### src/rtl/bcd_counter_display_if.sv
// Board-facing signal bundle for bcd_counter_display: switches/buttons in,
// LED count and active-low seven-segment bytes out.
interface bcd_counter_display_if #(
   parameter int WIDTH  = 8,
   parameter int DIGITS = 3
);
   logic [WIDTH-1:0]    data_input;
   logic                ctrl_load;
   logic                ctrl_inc;
   logic                ctrl_dec;
   logic [WIDTH-1:0]    data_output_led;
   logic [8*DIGITS-1:0] data_output_sevensegs;
   logic                conv_busy;

   modport master (
      output data_input, ctrl_load, ctrl_inc, ctrl_dec,
      input  data_output_led, data_output_sevensegs, conv_busy
   );

   modport slave (
      input  data_input, ctrl_load, ctrl_inc, ctrl_dec,
      output data_output_led, data_output_sevensegs, conv_busy
   );
endinterface

### src/rtl/bcd_counter_display.sv
// Debounced up/down counter with parallel load, driving LEDs and a sequential
// double-dabble seven-segment display. Optional macro: LEADING_ZERO_BLANK_EN.
//
// state    | meaning
// S_IDLE   | waiting for count to differ from last converted value
// S_CONV   | one add-3/shift double-dabble step per clock, WIDTH steps
// S_UPDATE | encode BCD digits into the display register
module bcd_counter_display #(
   parameter int WIDTH           = 8,
   parameter int DIGITS          = 3,
   parameter int DEBOUNCE_CYCLES = 16,
   parameter int WRAP            = 1
) (
   input  logic                 clk,
   input  logic                 async_reset,
   bcd_counter_display_if.slave bus
);
   localparam int DBW        = $clog2(DEBOUNCE_CYCLES);
   localparam int DIG_NEED   = (WIDTH * 302 + 999) / 1000 + 1;
   localparam int DIGITS_INT = (DIGITS > DIG_NEED) ? DIGITS : DIG_NEED;
   localparam int BCDW       = 4 * DIGITS_INT;
   localparam int ITW        = $clog2(WIDTH + 1);
   localparam logic [WIDTH-1:0] CNT_MAX = {WIDTH{1'b1}};

   typedef enum logic [1:0] {S_IDLE, S_CONV, S_UPDATE} state_t;

   logic [1:0]           raw_btn;
   logic [1:0]           deb_q;
   logic [1:0]           deb_prev_q;
   logic [DBW-1:0]       db_cnt_q [2];
   logic                 inc_pulse;
   logic                 dec_pulse;
   logic [WIDTH-1:0]     count_q, count_d;
   state_t               state_q;
   logic [WIDTH-1:0]     shift_q;
   logic [BCDW-1:0]      bcd_q, bcd_adj;
   logic [ITW-1:0]       iter_q;
   logic [WIDTH-1:0]     cap_q;
   logic [WIDTH-1:0]     last_q;
   logic [8*DIGITS-1:0]  disp_q, disp_d;
   logic                 busy_q;

   function automatic logic [7:0] seg7(input logic [3:0] nib);
      case (nib)
         4'd0: seg7 = 8'hC0;
         4'd1: seg7 = 8'hF9;
         4'd2: seg7 = 8'hA4;
         4'd3: seg7 = 8'hB0;
         4'd4: seg7 = 8'h99;
         4'd5: seg7 = 8'h92;
         4'd6: seg7 = 8'h82;
         4'd7: seg7 = 8'hF8;
         4'd8: seg7 = 8'h80;
         4'd9: seg7 = 8'h90;
         default: seg7 = 8'hFF;
      endcase
   endfunction

   assign raw_btn   = {bus.ctrl_dec, bus.ctrl_inc};
   assign inc_pulse = deb_q[0] & ~deb_prev_q[0];
   assign dec_pulse = deb_q[1] & ~deb_prev_q[1];

   // Counter runs only while raw disagrees with the debounced level.
   always_ff @(posedge clk or negedge async_reset) begin
      if (!async_reset) begin
         deb_q      <= '0;
         deb_prev_q <= '0;
         db_cnt_q   <= '{default: '0};
      end else begin
         deb_prev_q <= deb_q;
         for (int b = 0; b < 2; b++) begin
            if (raw_btn[b] != deb_q[b]) begin
               if (db_cnt_q[b] == DBW'(DEBOUNCE_CYCLES - 1)) begin
                  deb_q[b]    <= raw_btn[b];
                  db_cnt_q[b] <= '0;
               end else begin
                  db_cnt_q[b] <= db_cnt_q[b] + 1'b1;
               end
            end else begin
               db_cnt_q[b] <= '0;
            end
         end
      end
   end

   always_comb begin
      count_d = count_q;
      if (bus.ctrl_load) begin
         count_d = bus.data_input;
      end else if (inc_pulse && !dec_pulse) begin
         if (count_q == CNT_MAX) count_d = (WRAP != 0) ? '0 : CNT_MAX;
         else                    count_d = count_q + 1'b1;
      end else if (dec_pulse && !inc_pulse) begin
         if (count_q == '0) count_d = (WRAP != 0) ? CNT_MAX : '0;
         else               count_d = count_q - 1'b1;
      end
   end

   always_comb begin
      bcd_adj = bcd_q;
      for (int i = 0; i < DIGITS_INT; i++) begin
         if (bcd_q[4*i +: 4] >= 4'd5) bcd_adj[4*i +: 4] = bcd_q[4*i +: 4] + 4'd3;
      end
   end

`ifdef LEADING_ZERO_BLANK_EN
   logic lz_seen;
   always_comb begin
      lz_seen = 1'b0;
      disp_d  = '0;
      for (int i = DIGITS - 1; i >= 0; i--) begin
         if (bcd_q[4*i +: 4] != 4'd0) lz_seen = 1'b1;
         if (!lz_seen && i != 0) disp_d[8*i +: 8] = 8'hFF;
         else                    disp_d[8*i +: 8] = seg7(bcd_q[4*i +: 4]);
      end
   end
`else
   always_comb begin
      disp_d = '0;
      for (int i = 0; i < DIGITS; i++) disp_d[8*i +: 8] = seg7(bcd_q[4*i +: 4]);
   end
`endif

   always_ff @(posedge clk or negedge async_reset) begin
      if (!async_reset) begin
         count_q <= '0;
         state_q <= S_IDLE;
         shift_q <= '0;
         bcd_q   <= '0;
         iter_q  <= '0;
         cap_q   <= '0;
         last_q  <= '0;
         disp_q  <= {DIGITS{8'hC0}};
         busy_q  <= 1'b0;
      end else begin
         count_q <= count_d;
         case (state_q)
            S_IDLE: begin
               if (count_q != last_q) begin
                  cap_q   <= count_q;
                  shift_q <= count_q;
                  bcd_q   <= '0;
                  iter_q  <= '0;
                  state_q <= S_CONV;
                  busy_q  <= 1'b1;
               end
            end
            S_CONV: begin
               bcd_q   <= {bcd_adj[BCDW-2:0], shift_q[WIDTH-1]};
               shift_q <= {shift_q[WIDTH-2:0], 1'b0};
               iter_q  <= iter_q + 1'b1;
               if (iter_q == ITW'(WIDTH - 1)) state_q <= S_UPDATE;
            end
            S_UPDATE: begin
               disp_q  <= disp_d;
               last_q  <= cap_q;
               state_q <= S_IDLE;
               busy_q  <= 1'b0;
            end
            default: begin
               state_q <= S_IDLE;
               busy_q  <= 1'b0;
            end
         endcase
      end
   end

   assign bus.data_output_led       = count_q;
   assign bus.data_output_sevensegs = disp_q;
   assign bus.conv_busy             = busy_q;
endmodule

### src/flat_wrapper.sv
// flat-port wrapper written by rule: the top's interface ports become plain ports
module bcd_counter_display_flat 
#(
   parameter int WIDTH           = 8,
   parameter int DIGITS          = 3,
   parameter int DEBOUNCE_CYCLES = 16,
   parameter int WRAP            = 1
)
  (clk, async_reset, bus_data_input, bus_ctrl_load, bus_ctrl_inc, bus_ctrl_dec, bus_data_output_led, bus_data_output_sevensegs, bus_conv_busy);
  bcd_counter_display_if #(.WIDTH(WIDTH), .DIGITS(DIGITS)) bus_i ();
  input  logic clk;
  input  logic async_reset;
  input wire logic [$bits(bus_i.data_input)-1:0] bus_data_input;
  input wire logic [$bits(bus_i.ctrl_load)-1:0] bus_ctrl_load;
  input wire logic [$bits(bus_i.ctrl_inc)-1:0] bus_ctrl_inc;
  input wire logic [$bits(bus_i.ctrl_dec)-1:0] bus_ctrl_dec;
  output wire logic [$bits(bus_i.data_output_led)-1:0] bus_data_output_led;
  output wire logic [$bits(bus_i.data_output_sevensegs)-1:0] bus_data_output_sevensegs;
  output wire logic [$bits(bus_i.conv_busy)-1:0] bus_conv_busy;
  assign bus_i.data_input = bus_data_input;
  assign bus_i.ctrl_load = bus_ctrl_load;
  assign bus_i.ctrl_inc = bus_ctrl_inc;
  assign bus_i.ctrl_dec = bus_ctrl_dec;
  assign bus_data_output_led = bus_i.data_output_led;
  assign bus_data_output_sevensegs = bus_i.data_output_sevensegs;
  assign bus_conv_busy = bus_i.conv_busy;
  bcd_counter_display #(.WIDTH(WIDTH), .DIGITS(DIGITS), .DEBOUNCE_CYCLES(DEBOUNCE_CYCLES), .WRAP(WRAP)) u_core (.clk(clk), .async_reset(async_reset), .bus(bus_i));
endmodule
### config.mk
export PLATFORM = asap7
export DESIGN_NAME = bcd_counter_display_flat
export DESIGN_NICKNAME = d
export VERILOG_FILES = /design/src/rtl/bcd_counter_display_if.sv /design/src/rtl/bcd_counter_display.sv /design/src/flat_wrapper.sv
export SDC_FILE = /design/constraint.sdc
export NUM_CORES = 1
export LEC_CHECK = 0
export BUFFER_PORTS_ARGS = -buffer_cell BUFx2_ASAP7_75t_R
export CORE_MARGIN = 3
export CORE_UTILIZATION = 55
export CORNER = WC
export DETAILED_ROUTE_END_ITERATION = 8
export PLACE_DENSITY = 0.76
export RECOVER_POWER = 50
export SYNTH_ARGS = -nofsm -noshare
export SYNTH_HDL_FRONTEND = slang
export SYNTH_SLANG_ARGS = --single-unit
### constraint.sdc
# times in ps, capacitances in fF
create_clock -name clk -period 615 [get_ports clk]
set_input_delay 184.5 -clock clk [delete_from_list [all_inputs] [get_ports clk]]
set_output_delay 184.5 -clock clk [all_outputs]
set_load 10 [all_outputs]
==> results.ini, run 1 <==
[detailed_routing]
wl_per_cell_um=1.956
remaining_drc_errors=0
drt_iter0_drc=181
first_pass_iters=4
vias=4533
wl_um=1289
drtAntennaViolNets=0
via_per_inst=6.879

[timing]
fin_ws_ps=63.91
setup_tns_ps=0
timing.slew.headroom_pct=3.850
min_period_over_period_pct=89.61
hold_ws_ps=81.30
fin_crit_ps=551.1
fin_worst_skew_ps=7.073
setup_violations=0
rsz0062_at_grt=no
slew_viol_final=0
worstMarginPinSlew_ps=307.7
fmax_mhz=1815
finalHoldViolations=0

[setup_path]
startpoint_type=flop
cp_top_family=flip-flops
worstPathArrival_ps=367
crit_slowest_cell=DFFASRHQNx1
worstPathMaxFanout=8
cp.required_ps=431
cp_num_buf_inv=2
endpoint_kind=primary output
crit_chain=INVx2, BUFx2
critPathKind=reg2out
slowest_delay_ps=146

[synth]
synthFlopType=DFFASRHQNx1
yosys.cell_types.count=36
ys_seq_elements=84
ys_seq_area_share_pct=46.25
avgSynthCellArea_um2=0.1484
synthCells=464
yosysTopAreaCell=DFFASRHQNx1
synth_commonest_cells=DFFASRHQNx1 (84), INVx1 (44), AO21x1 (42), OA21x2 (31)
synth_warnings=4
synth-async-reset-ratio_pct=100.0
synthTopCellsByArea=DFFASRHQNx1 (46%), AO21x1 (5.3%), AOI21x1 (4.7%), OA21x2 (4.6%), AND3x1 (3.6%)
netlist.area_leader.share_pct=46.25
netlist_area_um2=68.85
yosysMostFrequentCell=DFFASRHQNx1

[floorplanning]
io_pins=46
coreArea_um2=120.1
initial_core_util_pct=57.31
die_x_um=17.19
dieArea_um2=295.4
die_y_um=17.19
fp-row-count=40

[clock_tree]
clock_path_buffers=2
clk_latency_ps=95
holdBufCountCts=0
cts_tree=built
cts_buffers=9
cts_setup_buffers=0
clk_pin_slew_ps=40
cts_root_buf=BUFx4
h-tree-depth=3
cts_resized=0
cts_num_sinks=84

[place]
dp_slack_ps=143.2
globalplace.congestion=0.5462
io_buffers=42
dpl.hpwl_um=958.2

[finish]
final_nets=587
layout-drive-gt1-share_pct=29.53
utilization_pct=64.13
syn_to_final_growth_pct=11.90
antennaDiodeCount=0

[run_status]
status=complete, no violations

[power_and_ir_drop]
p_leak_nw=744.0
p_per_area_mw_per_mm2=7866
ir_drop_mv=5.073

[global_routing]
track_usage_pct=5.279
grt_pass1_vias=4143
grt_pass1_wl_um=2105
grt_max_degree=44
grt-ovfl-total=0

[job]
cap_violations=0

[worst_hold_path]
hold_path.class=reg2reg

==> report_power, final <==
part | total [mW] | switching (mW) | internal (mW) | leakage (nW)
clock | 0.0784 | 0.0441 | 0.0343 | 29.3
combinational | 0.297 | 0.169 | 0.127 | 533
sequential | 0.231 | 0.0572 | 0.174 | 182
==> flip-flops by register name (all words and copies together), names as in the netlist <==
signal and cells:
u_core.iter_q 4, u_core.bus.data_output_led 8, u_core.bus.data_output_sevensegs 21, u_core.last_q 8, u_core.deb_prev_q 2, u_core.state_q 2, u_core.cap_q 8, u_core.shift_q 8
u_core.db_cnt_q 8, u_core.bus.conv_busy 1, u_core.deb_q 2, u_core.bcd_q 12
==> stage by stage <==
step                instances  area [um2]  total power, mW
finish                    659       77.04           0.6060
global route              659       77.04           0.6300
detailed placement        643       75.42           0.5316
global placement          643       75.42           0.5273
CTS                       659       77.14           0.6085
floorplan                 550       72.61           0.5004
==> layout by cell type, fill, tap and decap left out, types with 4 or more instances in the layout <==
| cell | count |
|---|---|
| TIEHIx1 | 87 |
| NOR2x1 | 9 |
| AND3x1 | 28 |
| AND2x2 | 19 |
| OA22x2 | 7 |
| NAND2x1 | 24 |
| OR2x2 | 13 |
| OA211x2 | 11 |
| AOI21x1 | 28 |
| AO32x1 | 6 |
| BUFx4 | 9 |
| XNOR2x2 | 11 |
| BUFx2 | 47 |
| OR3x1 | 10 |
| INVx3 | 4 |
| XNOR2x1 | 9 |
| AO21x1 | 42 |
| OA21x2 | 31 |
| INVx2 | 6 |
| DFFASRHQNx1 | 84 |
| AND4x1 | 7 |
| INVx1 | 45 |
| OAI22x1 | 13 |
| OAI21x1 | 11 |
==> metal layers <==
layer	track usage (%)	wire length, um	vias up
M7	0	0	-
M6	0	0	0
M5	1.332	24	0
M4	2.063	137	31
M3	10.09	627	260
M2	12.28	500	2552
M1	-	-	1690
==> path summary, 6_finish.rpt <==
check / cells after the start / slack (ps) / end / startpoint
worst max-delay path: 2 / 64 / bus_data_output_led[0] / u_core.bus.data_output_led[0]$_DFFE_PN0P_
worst min-delay path: 1 / 81 / u_core.bus.data_output_sevensegs[18]$_DFFE_PN0P_ / u_core.bus.data_output_sevensegs[18]$_DFFE_PN0P_
worst max register to register: 7 / 132 / u_core.iter_q[0]$_DFFE_PN0P_ / u_core.bus.data_output_led[0]$_DFFE_PN0P_
worst min register to register: 1 / 81 / u_core.bus.data_output_sevensegs[18]$_DFFE_PN0P_ / u_core.bus.data_output_sevensegs[18]$_DFFE_PN0P_
max in group asynchronous: 2 / 235 / u_core.db_cnt_q[2]$_DFF_PN0_ / async_reset
min in group asynchronous: 1 / 150 / u_core.bus.data_output_sevensegs[0]$_DFFE_PN0P_ / async_reset
==> layout make-up <==
type	instances	area [um2]
Fill cell	617	43.10
Sequential cell	84	31.84
Multi-Input combinational cell	292	31.36
Tie cell	87	3.805
Timing Repair Buffer	49	3.660
Tap cell	80	2.333
Inverter	51	2.318
Clock buffer	11	1.327
Clock inverter	5	0.3937
==> cell families after synthesis <==
family,Yosys count,share of synthesized area (%)
simple gates,116,15.50
other cells,1,0.06353
xor+xnor,22,5.316
compound gates,154,24.74
buf+inv,87,8.132
flops,84,46.25
(Power assumes the default switching activity.)
==> run 2: changes to the inputs <==
--- a/config.mk
+++ b/config.mk
@@ -7,10 +7,10 @@
 export LEC_CHECK = 0
 export BUFFER_PORTS_ARGS = -buffer_cell BUFx2_ASAP7_75t_R
 export CORE_MARGIN = 3
-export CORE_UTILIZATION = 55
+export CORE_UTILIZATION = 54
 export CORNER = WC
 export DETAILED_ROUTE_END_ITERATION = 8
-export PLACE_DENSITY = 0.76
+export PLACE_DENSITY = 0.78
 export RECOVER_POWER = 50
 export SYNTH_ARGS = -nofsm -noshare
 export SYNTH_HDL_FRONTEND = slang
==> constraint.sdc (replaced) <==
# times in ps, capacitances in fF
create_clock -name clk -period 490 [get_ports clk]
set_input_delay 147 -clock clk [delete_from_list [all_inputs] [get_ports clk]]
set_output_delay 147 -clock clk [all_outputs]
set_load 10 [all_outputs]
==> run 2 against run 1 <==
Effect of this change: worst hold slack worse by 0.64 ps; clock-buffer cell count is 3 higher; non-clock buffer count up 17; register-to-register slack got worse by 90 ps; critical path type unchanged; critical endpoint is now bus_data_output_led[1].
==> results.ini, run 2 (same netlist as run 1, synthesis figures left out) <==
[timing]
rsz0062_at_grt=no
fin_worst_skew_ps=7.798  ; +0.7257 ps
finalHoldViolations=0  ; unchanged
setup_violations=0  ; unchanged
fin_ws_ps=13.82  ; -50.09 ps
fin_crit_ps=476.2
setup_tns_ps=0  ; unchanged
worstMarginPinSlew_ps=319.3  ; +11.66 ps
min_period_over_period_pct=97.18
fmax_mhz=2100
slew_viol_final=0  ; unchanged
timing.slew.headroom_pct=0.2068  ; -3.6 points

[setup_path]
worstPathMaxFanout=8  ; unchanged
endpoint_kind=primary output
startpoint_type=flop
critPathKind=reg2out
worstPathArrival_ps=329  ; -37 ps
cp.required_ps=343  ; -87 ps

[finish]
instances_no_fill=675  ; +2.4%
final_cell_area_um2=78.29  ; +1.6%
antennaDiodeCount=0  ; unchanged
final_common_cell=TIEHIx1
layout-drive-gt1-share_pct=31.60  ; +2.1 points
final_nets=604  ; +2.9%
syn_to_final_growth_pct=13.72
layout_common_cells=TIEHIx1 (87), DFFASRHQNx1 (84), BUFx2 (62)
largest_register_ffs=21  ; unchanged
n_fill_cell=632  ; +2.4%

[power_and_ir_drop]
p_seq_share_pct=37.4  ; -0.7 points
pwr-share-comb_pct=50.4  ; +1.5 points
power.share.switching_pct=43.92  ; -0.67 points
p_leak_nw=764.4  ; +2.7%
finalPower_mw=0.7599  ; +25%
clkPwrFrac_pct=12.2  ; -0.7 points
ir_drop_mv=5.654  ; +11%
p_per_area_mw_per_mm2=9706  ; +23%
p_switching_mw=0.3338  ; +24%
p_int_mw=0.4254  ; +27%

[place]
globalplace.congestion=0.5491  ; +0.53%
dpl.hpwl_um=965.4  ; +0.75%
io_buffers=42  ; unchanged
place_area_um2=76.38  ; +1.3%
dp.cells=655  ; +1.9%
dp_slack_ps=60.50  ; -82.69 ps

[detailed_routing]
dr_wl_m4_um=144  ; +5.1%
routed.top_layer=M5
drt_iter0_drc=159  ; -12%
remaining_drc_errors=0  ; unchanged
drtAntennaViolNets=0  ; unchanged
wl_per_cell_um=1.889  ; -3.4%
vias=4574  ; +0.90%
wl_um=1275  ; -1.1%
drt-m2-wl_um=467  ; -6.6%
via_per_inst=6.776  ; -1.5%
first_pass_iters=4  ; unchanged
m3_length_um=639  ; +1.9%

[clock_tree]
cts_num_sinks=84  ; unchanged
cts_buffers=9  ; unchanged
cts_tree=built
clk_latency_ps=94  ; about the same
clock_path_buffers=2  ; unchanged
cts_root_buf=BUFx4
h-tree-depth=3  ; unchanged
clk_pin_slew_ps=38  ; about the same
holdBufCountCts=0  ; unchanged

[worst_hold_path]
hold_path.class=reg2reg

[floorplanning]
coreArea_um2=121.3  ; +0.97%
initial_core_util_pct=56.75  ; -0.55 points
io_pins=46  ; unchanged
fp-row-count=40  ; unchanged
die_y_um=17.29  ; +0.60%
die_x_um=17.29  ; +0.60%
dieArea_um2=299.0  ; +1.2%

[global_routing]
grt_max_degree=45  ; +2.3%
grt-ovfl-total=0  ; unchanged
grt_pass1_wl_um=2061  ; -2.1%
track_usage_pct=5.161  ; -0.12 points
grt_pass1_vias=4158  ; +0.36%

[job]
cap_violations=0  ; unchanged

[run_status]
status=complete, no violations

## run 2: critical path: stages, from the launching register on
cell and delay (ps):
DFFASRHQNx1 100, BUFx2 55, INVx2 28, BUFx3 51
## run 2: timing repair
item / in CTS / in global routing
gates resized for setup: 4 / 4
setup buffers: 3 / 2
endpoints found under the setup margin: 4 / 4
## run 2: per-stage QoR
| step | hold WS, ps | utilization (%) |
|---|---|---|
| final | 80.65 | 64.54 |
| after global routing | 82.58 | 64.54 |
| after CTS | 80.66 | 64.52 |
| after detailed placement | 82.23 | 62.97 |
| after global placement | 81.30 | 62.97 |
| after floorplan | 78.84 | - |
## run 2: cell type report
cell class                 count  area, um2  share of cell area (%)
sequential                    84      31.84                   40.67
multi-input combinational    292      31.36                   40.06
timing repair buffer          66      5.030                   6.425
tie                           87      3.805                   4.860
inverter                      51      2.333                   2.980
tap                           80      2.333                   2.980
clock buffer                  14      1.516                   1.937
clock inverter                 1    0.07290                 0.09311
## run 2: power by group through the flow
| stage | clock network, mW | registers (mW) | logic [mW] |
|---|---|---|---|
| floorplan | 0 | 0.261 | 0.367 |
| global placement | 0 | 0.287 | 0.378 |
| detailed placement | 0 | 0.288 | 0.383 |
| CTS | 0.0943 | 0.284 | 0.385 |
| global route | 0.0989 | 0.289 | 0.402 |
| finish | 0.0929 | 0.284 | 0.383 |
## run 2: path summary, 6_finish.rpt
kind / depth (start not counted) / end / start / slack, ps
setup / recovery: 3 / bus_data_output_led[1] / u_core.bus.data_output_led[1]$_DFFE_PN0P_ / 14
hold / removal: 1 / u_core.bus.data_output_sevensegs[18]$_DFFE_PN0P_ / u_core.bus.data_output_sevensegs[18]$_DFFE_PN0P_ / 81
setup reg to reg: 7 / u_core.bcd_q[7]$_DFFE_PN0P_ / u_core.bus.data_output_led[2]$_DFFE_PN0P_ / 41
hold reg to reg: 1 / u_core.bus.data_output_sevensegs[18]$_DFFE_PN0P_ / u_core.bus.data_output_sevensegs[18]$_DFFE_PN0P_ / 81
max in group asynchronous: 2 / u_core.bus.data_output_led[2]$_DFFE_PN0P_ / async_reset / 151
min in group asynchronous: 1 / u_core.bus.data_output_sevensegs[0]$_DFFE_PN0P_ / async_reset / 107
## run 2: layer usage
metal | up-vias | track usage (%)
M1 | 1723 | -
M2 | 2525 | 11.55
M3 | 290 | 10.28
M4 | 36 | 1.995
M5 | 0 | 1.269
M6 | 0 | 0
M7 | - | 0
==> run 3: changes to the inputs <==
--- a/config.mk
+++ b/config.mk
@@ -12,6 +12,7 @@
 export DETAILED_ROUTE_END_ITERATION = 8
 export PLACE_DENSITY = 0.78
 export RECOVER_POWER = 50
+export SETUP_SLACK_MARGIN = 50.0
 export SYNTH_ARGS = -nofsm -noshare
 export SYNTH_HDL_FRONTEND = slang
 export SYNTH_SLANG_ARGS = --single-unit
==> run 3 against run 2 <==
Effect of this change: total power up 3.6%; clock-buffer cell count up 1; setup slack better by 27 ps; sequential cell count unchanged; largest power group unchanged; critical path depth up 3.
==> results.ini, run 3 (same netlist as run 1, synthesis figures left out) <==
[run_status]
status=complete, no violations

[detailed_routing]
wl_per_cell_um=1.928  ; +2.1%
drt-m2-wl_um=479  ; +2.6%
dr_wl_m4_um=162  ; +13%
m3_length_um=694  ; +8.6%
first_pass_iters=4  ; unchanged
drt_iter0_drc=178  ; +12%
wl_um=1359  ; +6.6%
remaining_drc_errors=0  ; unchanged
routed.top_layer=M5
drtAntennaViolNets=0  ; unchanged
vias=4823  ; +5.4%
via_per_inst=6.841  ; +0.96%

[timing]
fin_worst_skew_ps=7.447  ; -0.3512 ps
setup_violations=0  ; unchanged
min_period_over_period_pct=91.70  ; -5.5 points
worstMarginPinSlew_ps=296.4  ; -22.90 ps
fmax_mhz=2225  ; +6.0%
slew_viol_final=0  ; unchanged
fin_crit_ps=449.4  ; -26.83 ps
timing.slew.headroom_pct=7.363  ; +7.2 points
finalHoldViolations=0  ; unchanged
setup_tns_ps=0  ; unchanged
rsz0062_at_grt=yes

[worst_hold_path]
holdPathEnd=u_core.bus.data_output_sevensegs[18]$_DFFE_PN0P_
hold_path.class=reg2reg
min_delay_path_depth=1  ; unchanged
hp-start=u_core.bus.data_output_sevensegs[18]$_DFFE_PN0P_

[power_and_ir_drop]
pwr-share-comb_pct=50.6  ; +0.2 points
power.share.switching_pct=43.04  ; -0.88 points
ir_drop_mv=6.244  ; +10%
p_leak_nw=851.2  ; +11%
clkPwrFrac_pct=13.1  ; +0.9 points
p_per_area_mw_per_mm2=9553  ; -1.6%
p_seq_share_pct=36.3  ; -1.1 points
p_int_mw=0.4474  ; +5.2%
p_switching_mw=0.3388  ; +1.5%

[setup_path]
critPathKind=reg2reg
startpoint_type=flop
cp_top_family=simple AND/OR/NAND/NOR gates
slowest_delay_ps=101  ; about the same
crit_slowest_cell=DFFASRHQNx1
cp_num_buf_inv=1  ; -2
worstPathMaxFanout=17  ; +9
crit_chain=BUFx2, XNOR2x2, AND4x2, AO21x1, OR2x6, OA21x2
endpoint_kind=flop
regToRegSetupSlack_ps=41  ; about the same
r2r-end=u_core.cap_q[3]$_DFFE_PN0P_
cp.required_ps=555  ; +212 ps
worstPathArrival_ps=515  ; +185 ps
worstRegToRegCells=6  ; -1
reg2reg_from=u_core.bus.data_output_led[7]$_DFFE_PN0P_

[clock_tree]
clk_pin_slew_ps=38  ; about the same
cts_num_sinks=84  ; unchanged
h-tree-depth=3  ; unchanged
clock_path_buffers=2  ; unchanged
holdBufCountCts=0  ; unchanged
cts_buffers=9  ; unchanged
cts_tree=built
cts_root_buf=BUFx4
clk_latency_ps=94  ; about the same

[finish]
final_common_cell=TIEHIx1
antennaDiodeCount=0  ; unchanged
layout-drive-gt1-share_pct=35.36  ; +3.8 points
layout_common_cells=TIEHIx1 (87), DFFASRHQNx1 (84), BUFx2 (71)
largest_register_ffs=21  ; unchanged
n_fill_cell=591  ; -6.5%
final_nets=634  ; +5.0%
utilization_pct=67.92  ; +3.4 points
syn_to_final_growth_pct=19.67

[floorplanning]
die_y_um=17.29  ; unchanged
io_pins=46  ; unchanged
die_x_um=17.29  ; unchanged
coreArea_um2=121.3  ; unchanged
initial_core_util_pct=56.75  ; unchanged
fp-row-count=40  ; unchanged
dieArea_um2=299.0  ; unchanged

[global_routing]
grt-ovfl-total=0  ; unchanged
track_usage_pct=5.386  ; +0.22 points
grt_max_degree=43  ; -4.4%
grt_pass1_wl_um=2167  ; +5.1%
grt_pass1_vias=4371  ; +5.1%

[place]
dpl.hpwl_um=970.2  ; +0.50%
globalplace.congestion=0.5842  ; +6.4%
io_buffers=42  ; unchanged

[job]
cap_violations=0  ; unchanged

-- run 3: cell count changes in the layout (fill, tap and decap cells not counted) --
cell and change:
BUFx10 +1, INVx5 +1, BUFx12f +6, BUFx4f +1, BUFx6f +1, BUFx3 +12, INVx1 -3, INVx4 +5
BUFx2 +9, INVx2 -4, BUFx8 +1
-- run 3: cell type report --
class / instances / area, um2 / share of cell area (%)
Sequential cell: 84 / 31.84 / 38.65
Inverter: 51 / 2.581 / 3.132
Tie cell: 87 / 3.805 / 4.619
Tap cell: 80 / 2.333 / 2.831
Timing Repair Buffer: 96 / 8.646 / 10.49
Clock buffer: 15 / 1.823 / 2.212
Multi-Input combinational cell: 292 / 31.36 / 38.06
-- run 3: worst max path at each step --
stage,depth (start not counted),to,from
final,6,u_core.cap_q[3]$_DFFE_PN0P_,u_core.bus.data_output_led[7]$_DFFE_PN0P_
after CTS,3,bus_data_output_led[7],u_core.bus.data_output_led[7]$_DFFE_PN0P_
after floorplan,8,u_core.cap_q[7]$_DFFE_PN0P_,u_core.bus.data_output_led[2]$_DFFE_PN0P_
after global placement,5,u_core.cap_q[2]$_DFFE_PN0P_,u_core.state_q[0]$_DFFE_PN0P_
after detailed placement,5,u_core.cap_q[0]$_DFFE_PN0P_,u_core.state_q[0]$_DFFE_PN0P_
after global routing,6,u_core.cap_q[3]$_DFFE_PN0P_,u_core.bus.data_output_led[3]$_DFFE_PN0P_
-- run 3: routing by layer --
| metal | up-vias | track usage, % |
|---|---|---|
| M7 | - | 0 |
| M6 | 0 | 0 |
| M5 | 0 | 1.441 |
| M4 | 34 | 1.853 |
| M3 | 334 | 10.81 |
| M2 | 2669 | 12.04 |
| M1 | 1786 | - |
-- run 3: per-stage QoR --
step | power (mW) | cell area (um2) | hold WS (ps) | worst slack [ps] | std cells
floorplan | 0.6279 | 72.62 | 78.84 | 56.42 | 550
global placement | 0.6638 | 76.55 | 80.91 | 65.17 | 657
detailed placement | 0.6703 | 76.55 | 82.68 | 57.04 | 657
CTS | 0.7772 | 80.34 | 79.59 | 50.48 | 688
global route | 0.8167 | 82.39 | 80.35 | 28.17 | 705
finish | 0.7870 | 82.39 | 80.63 | 40.65 | 705
-- run 3: what timing repair did --
action | in CTS | in global routing
gates resized for setup | 37 | 25
gates cloned | 0 | 1
setup buffers | 16 | 16
pin swaps | 0 | 1
setup endpoints to repair | 8 | 26
-- run 3: power groups by stage --
stage | sequential, mW | combinational [mW] | clock, mW
global route | 0.291 | 0.417 | 0.109
CTS | 0.285 | 0.388 | 0.104
global placement | 0.288 | 0.376 | 0
detailed placement | 0.289 | 0.381 | 0
floorplan | 0.261 | 0.367 | 0
finish | 0.286 | 0.398 | 0.103
